### config.mk
export PLATFORM = ihp-sg13g2
export DESIGN_NAME = rpm_display
export DESIGN_NICKNAME = d
export VERILOG_FILES = /design/src/rtl/moto_display_pkg.sv /design/src/rtl/bin2bcd_seq.sv /design/src/rtl/rpm_display.sv
export SDC_FILE = /design/constraint.sdc
export NUM_CORES = 1
export LEC_CHECK = 0
export ABC_CLOCK_PERIOD_IN_PS = 1900
export BUFFER_PORTS_ARGS = -buffer_cell sg13g2_buf_2
export CAP_MARGIN = 40
export CELL_PAD_IN_SITES_DETAIL_PLACEMENT = 1
export CELL_PAD_IN_SITES_GLOBAL_PLACEMENT = 2
export CORE_AREA = 20 20 152 155
export DETAILED_ROUTE_END_ITERATION = 6
export DIE_AREA = 0 0 172 175
export PLACE_DENSITY_LB_ADDON = 0.1
export SETUP_SLACK_MARGIN = 0.5
export SYNTH_ARGS = -nofsm -noshare
export SYNTH_HDL_FRONTEND = slang
export SYNTH_SLANG_ARGS = --single-unit
### constraint.sdc
create_clock -name clk -period 1.9 [get_ports clk]
set_clock_uncertainty 0.2 [all_clocks]
set_input_delay 0.19 -clock clk [delete_from_list [all_inputs] [get_ports clk]]
set_output_delay 0.19 -clock clk [all_outputs]
set_load 0.01 [all_outputs]
### src/rtl/moto_display_pkg.sv
// Shared encodings for the dashboard RPM display: 7-segment digit patterns,
// converter state encoding and scan digit-index sizing.
package moto_display_pkg;

    localparam int BCD_W      = 12;
    localparam int DIGIT_W    = 2;
    localparam int NUM_DIGITS = 3;

    // Active-high patterns, bit0=a .. bit6=g.
    localparam logic [6:0] SEG_0     = 7'b0111111;
    localparam logic [6:0] SEG_1     = 7'b0000110;
    localparam logic [6:0] SEG_2     = 7'b1011011;
    localparam logic [6:0] SEG_3     = 7'b1001111;
    localparam logic [6:0] SEG_4     = 7'b1100110;
    localparam logic [6:0] SEG_5     = 7'b1101101;
    localparam logic [6:0] SEG_6     = 7'b1111101;
    localparam logic [6:0] SEG_7     = 7'b0000111;
    localparam logic [6:0] SEG_8     = 7'b1111111;
    localparam logic [6:0] SEG_9     = 7'b1101111;
    localparam logic [6:0] SEG_BLANK = 7'b0000000;

    typedef enum logic {
        CONV_IDLE  = 1'b0,
        CONV_SHIFT = 1'b1
    } conv_state_t;

    function automatic logic [6:0] seg_decode(input logic [3:0] nib);
        case (nib)
            4'd0:    return SEG_0;
            4'd1:    return SEG_1;
            4'd2:    return SEG_2;
            4'd3:    return SEG_3;
            4'd4:    return SEG_4;
            4'd5:    return SEG_5;
            4'd6:    return SEG_6;
            4'd7:    return SEG_7;
            4'd8:    return SEG_8;
            4'd9:    return SEG_9;
            default: return SEG_BLANK;
        endcase
    endfunction

endpackage

### src/rtl/bin2bcd_seq.sv
// Sequential double-dabble: converts an 8-bit binary value to three BCD digits
// in 8 SHIFT cycles, publishing the result with a one-cycle valid pulse.
module bin2bcd_seq
    import moto_display_pkg::*;
(
    input  logic        clk,
    input  logic        reset,
    input  logic        start,
    input  logic [7:0]  data,
    output logic [11:0] bcd,
    output logic        valid,
    output logic        state_dbg
);

    // Handshake: start is taken only while IDLE (state_dbg==0) and is ignored
    // during SHIFT; valid is high for exactly the one cycle after bcd updates.
    conv_state_t state, state_next;
    logic [19:0] sh, sh_next, adj;
    logic [2:0]  iter, iter_next;
    logic [11:0] bcd_next;
    logic        valid_next;
    logic        unused_msb;

    assign state_dbg  = state;
    assign unused_msb = adj[19];

    always_ff @(posedge clk or posedge reset) begin
        if (reset) begin
            state <= CONV_IDLE;
            sh    <= '0;
            iter  <= '0;
            bcd   <= '0;
            valid <= 1'b0;
        end else begin
            state <= state_next;
            sh    <= sh_next;
            iter  <= iter_next;
            bcd   <= bcd_next;
            valid <= valid_next;
        end
    end

    always_comb begin
        adj        = sh;
        state_next = state;
        sh_next    = sh;
        iter_next  = iter;
        bcd_next   = bcd;
        valid_next = 1'b0;
        for (int i = 0; i < 3; i++) begin
            if (sh[8+4*i +: 4] >= 4'd5) adj[8+4*i +: 4] = sh[8+4*i +: 4] + 4'd3;
        end
        case (state)
            CONV_IDLE: begin
                if (start) begin
                    sh_next    = {12'b0, data};
                    iter_next  = '0;
                    state_next = CONV_SHIFT;
                end
            end
            CONV_SHIFT: begin
                sh_next   = {adj[18:0], 1'b0};
                iter_next = iter + 3'd1;
                if (iter == 3'd7) begin
                    bcd_next   = sh_next[19:8];
                    valid_next = 1'b1;
                    state_next = CONV_IDLE;
                end
            end
            default: state_next = CONV_IDLE;
        endcase
    end

endmodule

### src/rtl/rpm_display.sv
// Dashboard RPM readout: converts data_RPM to BCD on change and scans three
// multiplexed 7-segment digits with leading-zero blanking.
module rpm_display
    import moto_display_pkg::*;
#(
    parameter int B              = 7,
    parameter int REFRESH_CNT    = 50000,
    parameter int SEG_ACTIVE_LOW = 0
) (
    input  logic         clk,
    input  logic         reset,
    input  logic [B:0]   data_RPM,
    output logic [6:0]   seg,
    output logic [2:0]   an,
    output logic [11:0]  bcd,
    output logic         bcd_valid
);

    localparam int   CNT_W = (REFRESH_CNT > 1) ? $clog2(REFRESH_CNT) : 1;
    localparam logic POL   = (SEG_ACTIVE_LOW != 0);

    logic [B:0]         last_val;
    logic               conv_busy, conv_start;
    logic [CNT_W-1:0]   refresh_cnt;
    logic [DIGIT_W-1:0] digit_idx;
    logic               terminal, blank;
    logic [3:0]         slot_nib;
    logic [2:0]         an_raw;
    logic [6:0]         seg_raw;

    // A change arriving mid-conversion stays pending until the engine is idle.
    assign conv_start = (data_RPM != last_val) && !conv_busy;

    bin2bcd_seq u_conv (
        .clk       (clk),
        .reset     (reset),
        .start     (conv_start),
        .data      (data_RPM),
        .bcd       (bcd),
        .valid     (bcd_valid),
        .state_dbg (conv_busy)
    );

    always_ff @(posedge clk or posedge reset) begin
        if (reset) last_val <= '0;
        else if (conv_start) last_val <= data_RPM;
    end

    assign terminal = (refresh_cnt == CNT_W'(REFRESH_CNT - 1));

    always_comb begin
        an_raw   = 3'b001;
        slot_nib = bcd[3:0];
        blank    = 1'b0;
        case (digit_idx)
            2'd1: begin
                an_raw   = 3'b010;
                slot_nib = bcd[7:4];
                blank    = (bcd[11:4] == 8'd0);
            end
            2'd2: begin
                an_raw   = 3'b100;
                slot_nib = bcd[11:8];
                blank    = (bcd[11:8] == 4'd0);
            end
            default: ;
        endcase
        seg_raw = blank ? SEG_BLANK : seg_decode(slot_nib);
    end

    always_ff @(posedge clk or posedge reset) begin
        if (reset) begin
            refresh_cnt <= '0;
            digit_idx   <= '0;
            an          <= {3{POL}};
            seg         <= {7{POL}};
        end else if (terminal) begin
            refresh_cnt <= '0;
            digit_idx   <= (digit_idx == DIGIT_W'(NUM_DIGITS - 1)) ? '0 : digit_idx + 1'b1;
            an          <= an_raw ^ {3{POL}};
            seg         <= seg_raw ^ {7{POL}};
        end else begin
            refresh_cnt <= refresh_cnt + 1'b1;
        end
    end

endmodule
Word level (Yosys, flattened, before mapping)
Memory sizes are Yosys's and may differ from the RTL's.
Cells that the tools add are included.
{ "totals": {"ff_bits": 73, "mem_bits_ro": 112, "input_bits": 10, "output_inout_bits": 23, "wordCells": 50, "n_memories": 1} }
{ "mem_list": {"columns": ["memory", "depth", "width", "read_ports", "rd_ports_with_merged_regs", "wr", "line", "rtl"], "rows": [
  ["(name not given)", 16, 7, 1, 0, 0, "moto_display_pkg.sv:28", "case (nib)"]
]} }
{ "classes": {"addsub": 6, "order_cmp": 3, "eq_ne": 6, "muxes": 18, "n_bitwise": 1, "n_reduce_logical": 5} }
{ "op_table": {"columns": ["operator", "count"], "rows": [
  ["$pmux W20 S2", 1],
  ["$mux W20", 1],
  ["$add A16 B1 Y16 const B", 1],
  ["$eq A16 B16 Y1 const B", 1],
  ["$mux W16", 1],
  ["$ge A4 B3 Y1 const B", 3],
  ["$pmux W3 S2", 2],
  ["$add A4 B2 Y4 const B", 2],
  ["$logic_not A8 Y1", 1],
  ["$mux W4", 2],
  ["$ne A8 B8 Y1", 1],
  ["$pmux W4 S2", 1],
  ["$mux W7", 1],
  ["$mux W3", 2],
  ["$logic_not A4 Y1", 1],
  ["$mux W1", 4],
  ["$pmux W1 S2", 2],
  ["$add A3 B1 Y3 const B", 1],
  ["$add A3 B2 Y3 const B", 1],
  ["$eq A3 B3 Y1 const B", 1],
  ["$add A2 B1 Y2 const B", 1],
  ["$eq A2 B1 Y1 const B", 1],
  ["$eq A2 B2 Y1 const B", 1],
  ["$mux W2", 1],
  ["other kinds (5)", 5]
]} }

Longest topological paths before layout
Gate-level depths: netlist (run 1).
{ "depth": {"depth_word": 4, "depth_mapped": 8, "mapped_depth_nobuf": 6} }

Cells and area by module
From an unflattened synthesis (run 1), not the netlist that was laid out.
{ "hier_totals": {"cells_unflattened": 355, "area_unflattened_um2": 6522.6} }
{ "by_module_without_submodules": {"columns": ["mod", "n_inst", "cells_per_inst", "area_each_um2", "seq_area_each_um2"], "rows": [
  ["rpm_display", 1, 178, 3309.5, 1714.6],
  ["bin2bcd_seq", 1, 177, 3213.1, 1812.6]
]} }

Worst setup path after synthesis (run 1)
No wires, ideal clock.
{ "synth_timing": {"path_kind": "register -> register", "from": "reg an[1] (netlist name)", "to": "reg seg[5]", "setup_time_ns": 0.129, "t_arrival_ns": 1.108, "t_required_ns": 1.571, "setup_slack_ns": 0.463, "stages_incl_launch_ff": 9, "n_path_buf": 2, "period_less_slack_ns": 1.437, "path_cell_list": "dfrbpq_1 buf_16 mux2_1 mux2_1 buf_4 o21ai_1 and2_2 nand4_1 o21ai_1"} }
{ "synth_lines": {"columns": ["item", "line", "rtl"], "rows": [
  ["end signal: assignment", "rpm_display.sv:76", "seg <= {7{POL}};"],
  ["end signal: assignment", "rpm_display.sv:81", "seg <= seg_raw ^ {7{POL}};"],
  ["end: declaration", "rpm_display.sv:13", "output logic [6:0] seg,"]
]} }

==> impl_results.md, run 1 <==
* Status: complete, but fails checks
* Failing checks: fanout limit
* Distinct cells, synth at 31
* Routed Antenna Nets at 0
* IO Count at 33
* Total of max-cap violations at 0
* Wire per inst at 26.1 um
* Critical path startpoint: an[1]
* Die H at 175 um
* Static Leak at 609 nW
* First-pass GRT wire length at 18400 um
* VDD IR-drop max at 0.0119 V
* Power Dens Cells at 654 nW/um^2
* Most common cell after layout, fill and taps aside: dfrbpq_1
* Max Fclk at 0.704 GHz
* Total power at 5.11 mW
* R2r startpoint: an[1]
* Via Count at 2653
* Count of input and output buffers at 32
* Antenna fix cells at 0
* Syn. warnings at 1
* Drt total wl at 11800 um
* Setup repair after global routing missed its margin: true
* Overflow after GRT at 0
* CTS tree: done
* #FFs+latches synth at 72
* # clock sinks at 72
* Crit end category: register
* Final setup margin at 0.480 ns
* Fraction of layout cells with a size suffix above 1 at 21.0%
* Final setup viols at 0
* Tightest Hold Check Type: reg2reg
* GRT Total Usage at 5.43%
* Hold Path Origin: seg[5]
* Gp weighted congestion at 0.463
* Cell area after layout at 7810 um^2
* H-tree Lvls at 4
* Core footprint at 17400 um^2
* Die area at 30100 um^2
* Critical path data required time at 1.90 ns
* Synthesized area per cell at 19.3 um^2
* Vias/cell at 5.86
* Number of global-route vias before repair at 2831
* Final Slew Violations at 0
* Critical path class: reg2reg
* Period utilization at 74.7%
* DP Worst Slack at 0.346 ns
* CTS root buffer: buf_4
* Mapped Cells at 335
* Commonest cells after routing, fill and taps aside: 65 x dfrbpq_1, 49 x buf_1, 43 x buf_2, 38 x mux2_1, 38 x nand2_1
* Initial antenna violation count at 0
* Drt first pass iters at 4
* Synthesis-to-layout area growth at 20.9%
* Share of the yosys chip area belonging to registers at 54.6%
* Num rows at 35
* Worst slew pin tran at 0.235 ns
* N_taps at 0
* CP Max Fanout at 6
* Area post-placement at 6790 um^2
* Nets at 450
* Post-layout min period at 1.42 ns
* Max_slew headroom at 90.6%
* Die width at 172 um
* Startpoint Class: register
* Placed wire-length estimate at 8340 um
* Layout fillers at 1171
* Clk pin slew, worst setup/hold paths at 0.04 ns
* Hold Fails Final Rpt at 0
* Worst-Skew Late Latency at 0.33 ns
* Final setup TNS at 0 ns
* Mapped Area at 6460 um^2
* Largest net degree at the start of global routing at 17
* Clock Tree Buf Depth at 2
* Syn_nets at 345
* Pins over their fanout limit at 1
* Drt drc at 0
* Initial drt markers at 84
* Initial Util at 37.1%
* CP Data Arrival Time at 1.42 ns
* CTS Buf Count at 17
-- layout make-up --
class	instances	area [um^2]	area share (%)
clock inverter	8	43.5	0.557
sequential	72	3540	45.3
timing repair buffer	102	1020	13.0
inverter	17	96.2	1.23
multi-input combinational	230	2670	34.2
clock buffer	24	443	5.67
-- power breakdown --
part | switching, mW | internal (mW)
logic | 0.557 | 0.576
clock network | 0.443 | 0.688
registers | 0.247 | 2.60
-- cell families (layout without fill, tap and decap cells) --
logic type	after synthesis	in the layout	share of synthesized area (%)
XOR/XNOR	29	29	6.51
AO/OA/AOI/OAI	57	57	8.50
flip-flops	72	72	54.6
AND/OR/NAND/NOR	103	103	14.1
multiplexers	41	41	11.6
buffers and inverters	33	151	4.72
-- layer usage --
| layer | part of all wire [%] | vias to the layer above | track usage (%) | wire, um |
|---|---|---|---|---|
| Metal5 | 0 | - | 0 | 0 |
| Metal4 | 0.31 | 0 | 0 | 37 |
| Metal3 | 41 | 7 | 8.26 | 4900 |
| Metal2 | 58 | 1212 | 14.0 | 6890 |
| Metal1 | - | 1434 | - | - |
-- sequential cells by signal, indices dropped and copies added, names as in the netlist --
signal / flops
digit_idx: 1
u_conv.state_dbg: 1
u_conv.sh: 20
an: 3
u_conv.iter: 3
last_val: 8
u_conv.bcd: 12
seg: 7
refresh_cnt: 16
u_conv.valid: 1
-- critical path, stage by stage, from the launching register on --
cell and delay, ns:
dfrbpq_2 0.24, buf_8 0.10, mux2_1 0.15, mux2_2 0.14
o21ai_1 0.05, and2_2 0.15, nand4_1 0.15, o21ai_1 0.12
-- synthesized netlist by cell type --
master    number  area share (%)
a21o_1         4            0.79
a21oi_1       10             1.4
a21oi_2        1            0.22
a22oi_1        7             1.2
and2_1         9             1.3
and2_2         1            0.17
and3_2         1            0.20
and4_1         1            0.22
buf_1          9             1.0
buf_16         2             1.4
buf_2          3            0.42
buf_4          2            0.45
dfrbpq_1      72              55
inv_1         17             1.4
mux2_1        39              11
mux2_2         2            0.62
nand2_1       39             4.4
nand2b_1       5            0.70
nand3_1       12             1.7
nand3b_1       1            0.20
nand4_1        5            0.84
nor2_1        10             1.1
nor2_2         2            0.34
nor3_1         8             1.1
nor3_2         1            0.25
nor4_1         4            0.67
nor4_2         2            0.67
o21ai_1       35             4.9
or2_1          2            0.28
xnor2_1       15             3.4
xor2_1        14             3.1
-- per-stage QoR --
step / instances / hold WS (ns) / util [%]
floorplan: 335 / 0.0590 / -
global placement: 384 / 0.0704 / 39.0
detailed placement: 384 / 0.0764 / 39.0
CTS: 443 / 0.0859 / 43.8
global route: 453 / 0.0978 / 44.9
finish: 453 / 0.0813 / 44.9
-- timing repair --
item,CTS,global route
gates resized for setup,14,20
endpoints found under the hold margin,22,0
hold buffers,9,0
pin swaps,6,12
setup buffers,18,10
setup endpoints to repair,29,28
-- path summary, 6_finish.rpt --
path	endpoint	slack [ns]	cells past startpoint
min in group asynchronous	refresh_cnt[6]	0.30	3
worst max-delay path	seg[5]	0.48	7
max in group asynchronous	u_conv.sh[2]	0.67	5
worst min register to register	seg[5]	0.08	2
worst max register to register	seg[5]	0.48	7
worst min-delay path	seg[5]	0.08	2
Note: power is estimated with default switching activity, not from simulation.
==> run 2: changes to the inputs <==
--- a/config.mk
+++ b/config.mk
@@ -5,14 +5,15 @@
 export SDC_FILE = /design/constraint.sdc
 export NUM_CORES = 1
 export LEC_CHECK = 0
-export ABC_CLOCK_PERIOD_IN_PS = 1900
+export ABC_AREA = 1
+export ABC_CLOCK_PERIOD_IN_PS = 1500
 export BUFFER_PORTS_ARGS = -buffer_cell sg13g2_buf_2
 export CAP_MARGIN = 40
 export CELL_PAD_IN_SITES_DETAIL_PLACEMENT = 1
 export CELL_PAD_IN_SITES_GLOBAL_PLACEMENT = 2
-export CORE_AREA = 20 20 152 155
+export CORE_AREA = 20 20 146 149
 export DETAILED_ROUTE_END_ITERATION = 6
-export DIE_AREA = 0 0 172 175
+export DIE_AREA = 0 0 166 169
 export PLACE_DENSITY_LB_ADDON = 0.1
 export SETUP_SLACK_MARGIN = 0.5
 export SYNTH_ARGS = -nofsm -noshare
==> constraint.sdc (replaced) <==
create_clock -name clk -period 1.5 [get_ports clk]
set_clock_uncertainty 0.2 [all_clocks]
set_input_delay 0.15 -clock clk [delete_from_list [all_inputs] [get_ports clk]]
set_output_delay 0.15 -clock clk [all_outputs]
set_load 0.01 [all_outputs]
==> run 2 against run 1 <==
  * The run ends with fanout limit, setup timing unresolved
  * Global-route usage rose by 1.1 points
  * Setup slack got worse by 0.51 ns
  * Worst hold slack got worse by 0.0051 ns
  * Combinational power rose by 87%
  * Sequential share of layout area fell by 4.5 points
  * Flip-flop and latch count did not move
  * Via count rose by 16%
  * Total power rose by 42%
  * Wire length rose by 14%
==> impl_results.md, run 2 <==
* Setup repair after global routing missed its margin: true
* Hold Fails Final Rpt at 0 (unchanged)
* R2r startpoint: refresh_cnt[1]
* Synth cell count leaders: 72 x dfrbpq_1, 63 x nand2_1, 61 x inv_1
* #FFs+latches synth at 72 (unchanged)
* Syn_nets at 384 (+11%)
* Drt total wl at 13500 um (+14%)
* Status: complete, but fails checks
* Layout fillers at 1042 (-11%)
* Final Core Density at 55.9% (+11 points)
* Synthesis-to-layout area growth at 44.1%
* Clock power share at 19.5% (-2.6 points)
* Mapped Area at 6090 um^2 (-5.8%)
* Most frequent cell after synthesis: dfrbpq_1
* Num rows at 33 (-5.7%)
* Drt drc at 0 (unchanged)
* Die area at 28100 um^2 (-6.8%)
* Final setup viols at 1 (+1)
* Critical path class: reg2reg
* Initial antenna violation count at 0 (unchanged)
* Die width at 166 um (-3.5%)
* Switching Share at 26.5% (+2.1 points)
* Max_slew headroom at 90.8% (+0.22 points)
* NetSw at 1.92 mW (+54%)
* Initial drt markers at 106 (+26%)
* Wire per inst at 24.1 um (-7.6%)
* Startpoint Class: register
* VDD IR-drop max at 0.00755 V (-37%)
* IO Count at 33 (unchanged)
* Max Fclk at 0.655 GHz (-6.9%)
* Clock Tree Buf Depth at 2 (unchanged)
* Largest cells by area after synthesis: dfrbpq_1 58%, nand2_1 7.5%, o21ai_1 7.1%
* Count of input and output buffers at 32 (unchanged)
* Placed wire-length estimate at 8860 um (+6.2%)
* Vias/cell at 5.51 (-5.9%)
* Crit end category: register
* CTS Buf Count at 17 (unchanged)
* Largest register FFs at 20 (unchanged)
* Worst slew pin tran at 0.230 ns (-0.00540 ns)
* Static Leak at 444 nW (-27%)
* Pins over their fanout limit at 1 (unchanged)
* Die H at 169 um (-3.4%)
* Power Dens Cells at 826 nW/um^2 (+26%)
* # clock sinks at 72 (unchanged)
* Failing checks: fanout limit, setup timing
* Mapped Cells at 374 (+12%)
* CP Max Fanout at 4 (-2)
* CP Data Arrival Time at 1.54 ns (+0.12 ns)
* Synthesized area per cell at 16.3 um^2 (-16%)
* Yosys top cell by area: dfrbpq_1
* Commonest cells after routing, fill and taps aside: 85 x buf_1, 50 x inv_1, 48 x o21ai_1, 43 x buf_2, 42 x buf_8
* First-pass GRT wire length at 21000 um (+14%)
* GRT Total Usage at 6.56% (+1.1 points)
* Comb pwr share at 29.2% (+7.1 points)
* Initial Util at 38.8% (+1.7 points)
* Most common cell after layout, fill and taps aside: buf_1
* DP Worst Slack at -0.0524 ns (-0.398 ns)
* Largest net degree at the start of global routing at 17 (unchanged)
* Tightest Hold Check Type: in2async
* Core footprint at 15700 um^2 (-9.8%)
* Worst-Skew Late Latency at 0.33 ns (about the same)
* Share of the yosys chip area belonging to registers at 57.9% (+3.3 points)
* Total of max-cap violations at 0 (unchanged)
* H-tree Lvls at 4 (unchanged)
* Number of global-route vias before repair at 3215 (+14%)
* Post-layout min period at 1.53 ns (+0.106 ns)
* Power Internal at 5.32 mW (+38%)
* R2R Setup Slk at -0.03 ns (-0.51 ns)
* Gp weighted congestion at 0.484 (+4.5%)
* Drt first pass iters at 4 (unchanged)
* Top_reg_cell synth: dfrbpq_1
* RR Endpoint: refresh_cnt[15]
* Largest registers: u_conv.sh (20), refresh_cnt (16), u_conv.bcd (12)
* Routed Antenna Nets at 0 (unchanged)
* Overflow after GRT at 0 (unchanged)
* Clk pin slew, worst setup/hold paths at 0.04 ns (about the same)
* CTS tree: done
* Via Count at 3080 (+16%)
* Final Slew Violations at 0 (unchanged)
* Final setup margin at -0.0257 ns (-0.506 ns)
* Syn. warnings at 1 (unchanged)
* Antenna fix cells at 0 (unchanged)
* CTS root buffer: buf_4
* Share of power burned in registers at 51.4% (-4.3 points)
* Nets at 558 (+24%)
* Fraction of layout cells with a size suffix above 1 at 38.3% (+17 points)
* Top reg by flops: u_conv.sh
* Worst reg2reg path depth at 9 (+2)
* Post-synth top area share at 57.9% (+3.3 points)
* Distinct cells, synth at 22 (-29%)
* Period utilization at 102% (+27 points)
* Critical path data required time at 1.51 ns (-0.39 ns)
* N_taps at 0 (unchanged)
run 2: cells by family (layout without fill, tap and decap cells):
kind of cell | Yosys count | after routing | share of synthesized area (%)
buffers and inverters | 69 | 254 | 6.40
xor gates and xnor gates | 17 | 17 | 4.05
DFF | 72 | 72 | 57.9
and+or+nand+nor | 140 | 140 | 19.1
muxes | 5 | 5 | 1.49
AOI/OAI and AO/OA | 71 | 71 | 11.0
run 2: per-stage QoR:
step / hold WS (ns) / cell area, um^2 / power [mW] / std cells / setup TNS [ns]
2_1_floorplan: 0.0445 / 6270 / 4.64 / 374 / -0.175
3_3_place_gp: 0.0522 / 6790 / 5.10 / 440 / 0
3_5_place_dp: 0.0560 / 6790 / 5.14 / 440 / -0.134
4_1_cts: 0.0805 / 8300 / 7.00 / 538 / 0
5_1_grt: 0.0911 / 8780 / 7.65 / 559 / -0.362
6_report: 0.0763 / 8780 / 7.25 / 559 / -0.0257
run 2: critical path: stages, from the launching register on:
cell and delay, ns:
dfrbpq_2 0.19, nand2_2 0.06, nor3_2 0.10, nand4_1 0.16, nor3_2 0.11, nand4_1 0.18
nor3_2 0.19, nand2_2 0.08, nand2_2 0.04, nor2b_2 0.09
run 2: worst max-delay path by stage:
stage                           end            from  slack (ns)
detailed placement           seg[3]    digit_idx[0]       -0.05
global placement             seg[3]    digit_idx[0]        0.03
global route        refresh_cnt[15]  refresh_cnt[1]       -0.12
finish              refresh_cnt[15]  refresh_cnt[1]       -0.03
floorplan           refresh_cnt[15]  refresh_cnt[1]       -0.11
CTS                 refresh_cnt[15]  refresh_cnt[1]       0.006
run 2: layout make-up:
class,instances,area (um^2),area share (%)
clock inverter,8,43.5,0.496
sequential,72,3580,40.8
clock buffer,22,428,4.88
multi-input combinational,233,2470,28.1
timing repair buffer,163,1860,21.2
inverter,61,388,4.42
run 2: metal layers:
layer	global-route usage, %	up-vias	routed length (um)
Metal2	18.2	1383	8140
Metal1	-	1647	-
Metal4	0.114	0	334
Metal5	0	-	0
Metal3	9.13	50	5010
run 2: what timing repair did:
action / CTS / global route
pin swaps: 34 / 29
endpoints found under the hold margin: 24 / 0
gates resized for setup: 95 / 51
setup buffers: 59 / 21
endpoints found under the setup margin: 77 / 141
hold buffers: 9 / 0
run 2: power by group through the flow:
stage | Clock, mW | Sequential [mW] | Combinational [mW]
floorplan | 0 | 3.63 | 1.01
global placement | 0 | 3.67 | 1.43
detailed placement | 0 | 3.68 | 1.46
CTS | 1.44 | 3.69 | 1.87
global route | 1.52 | 3.76 | 2.36
finish | 1.41 | 3.72 | 2.11
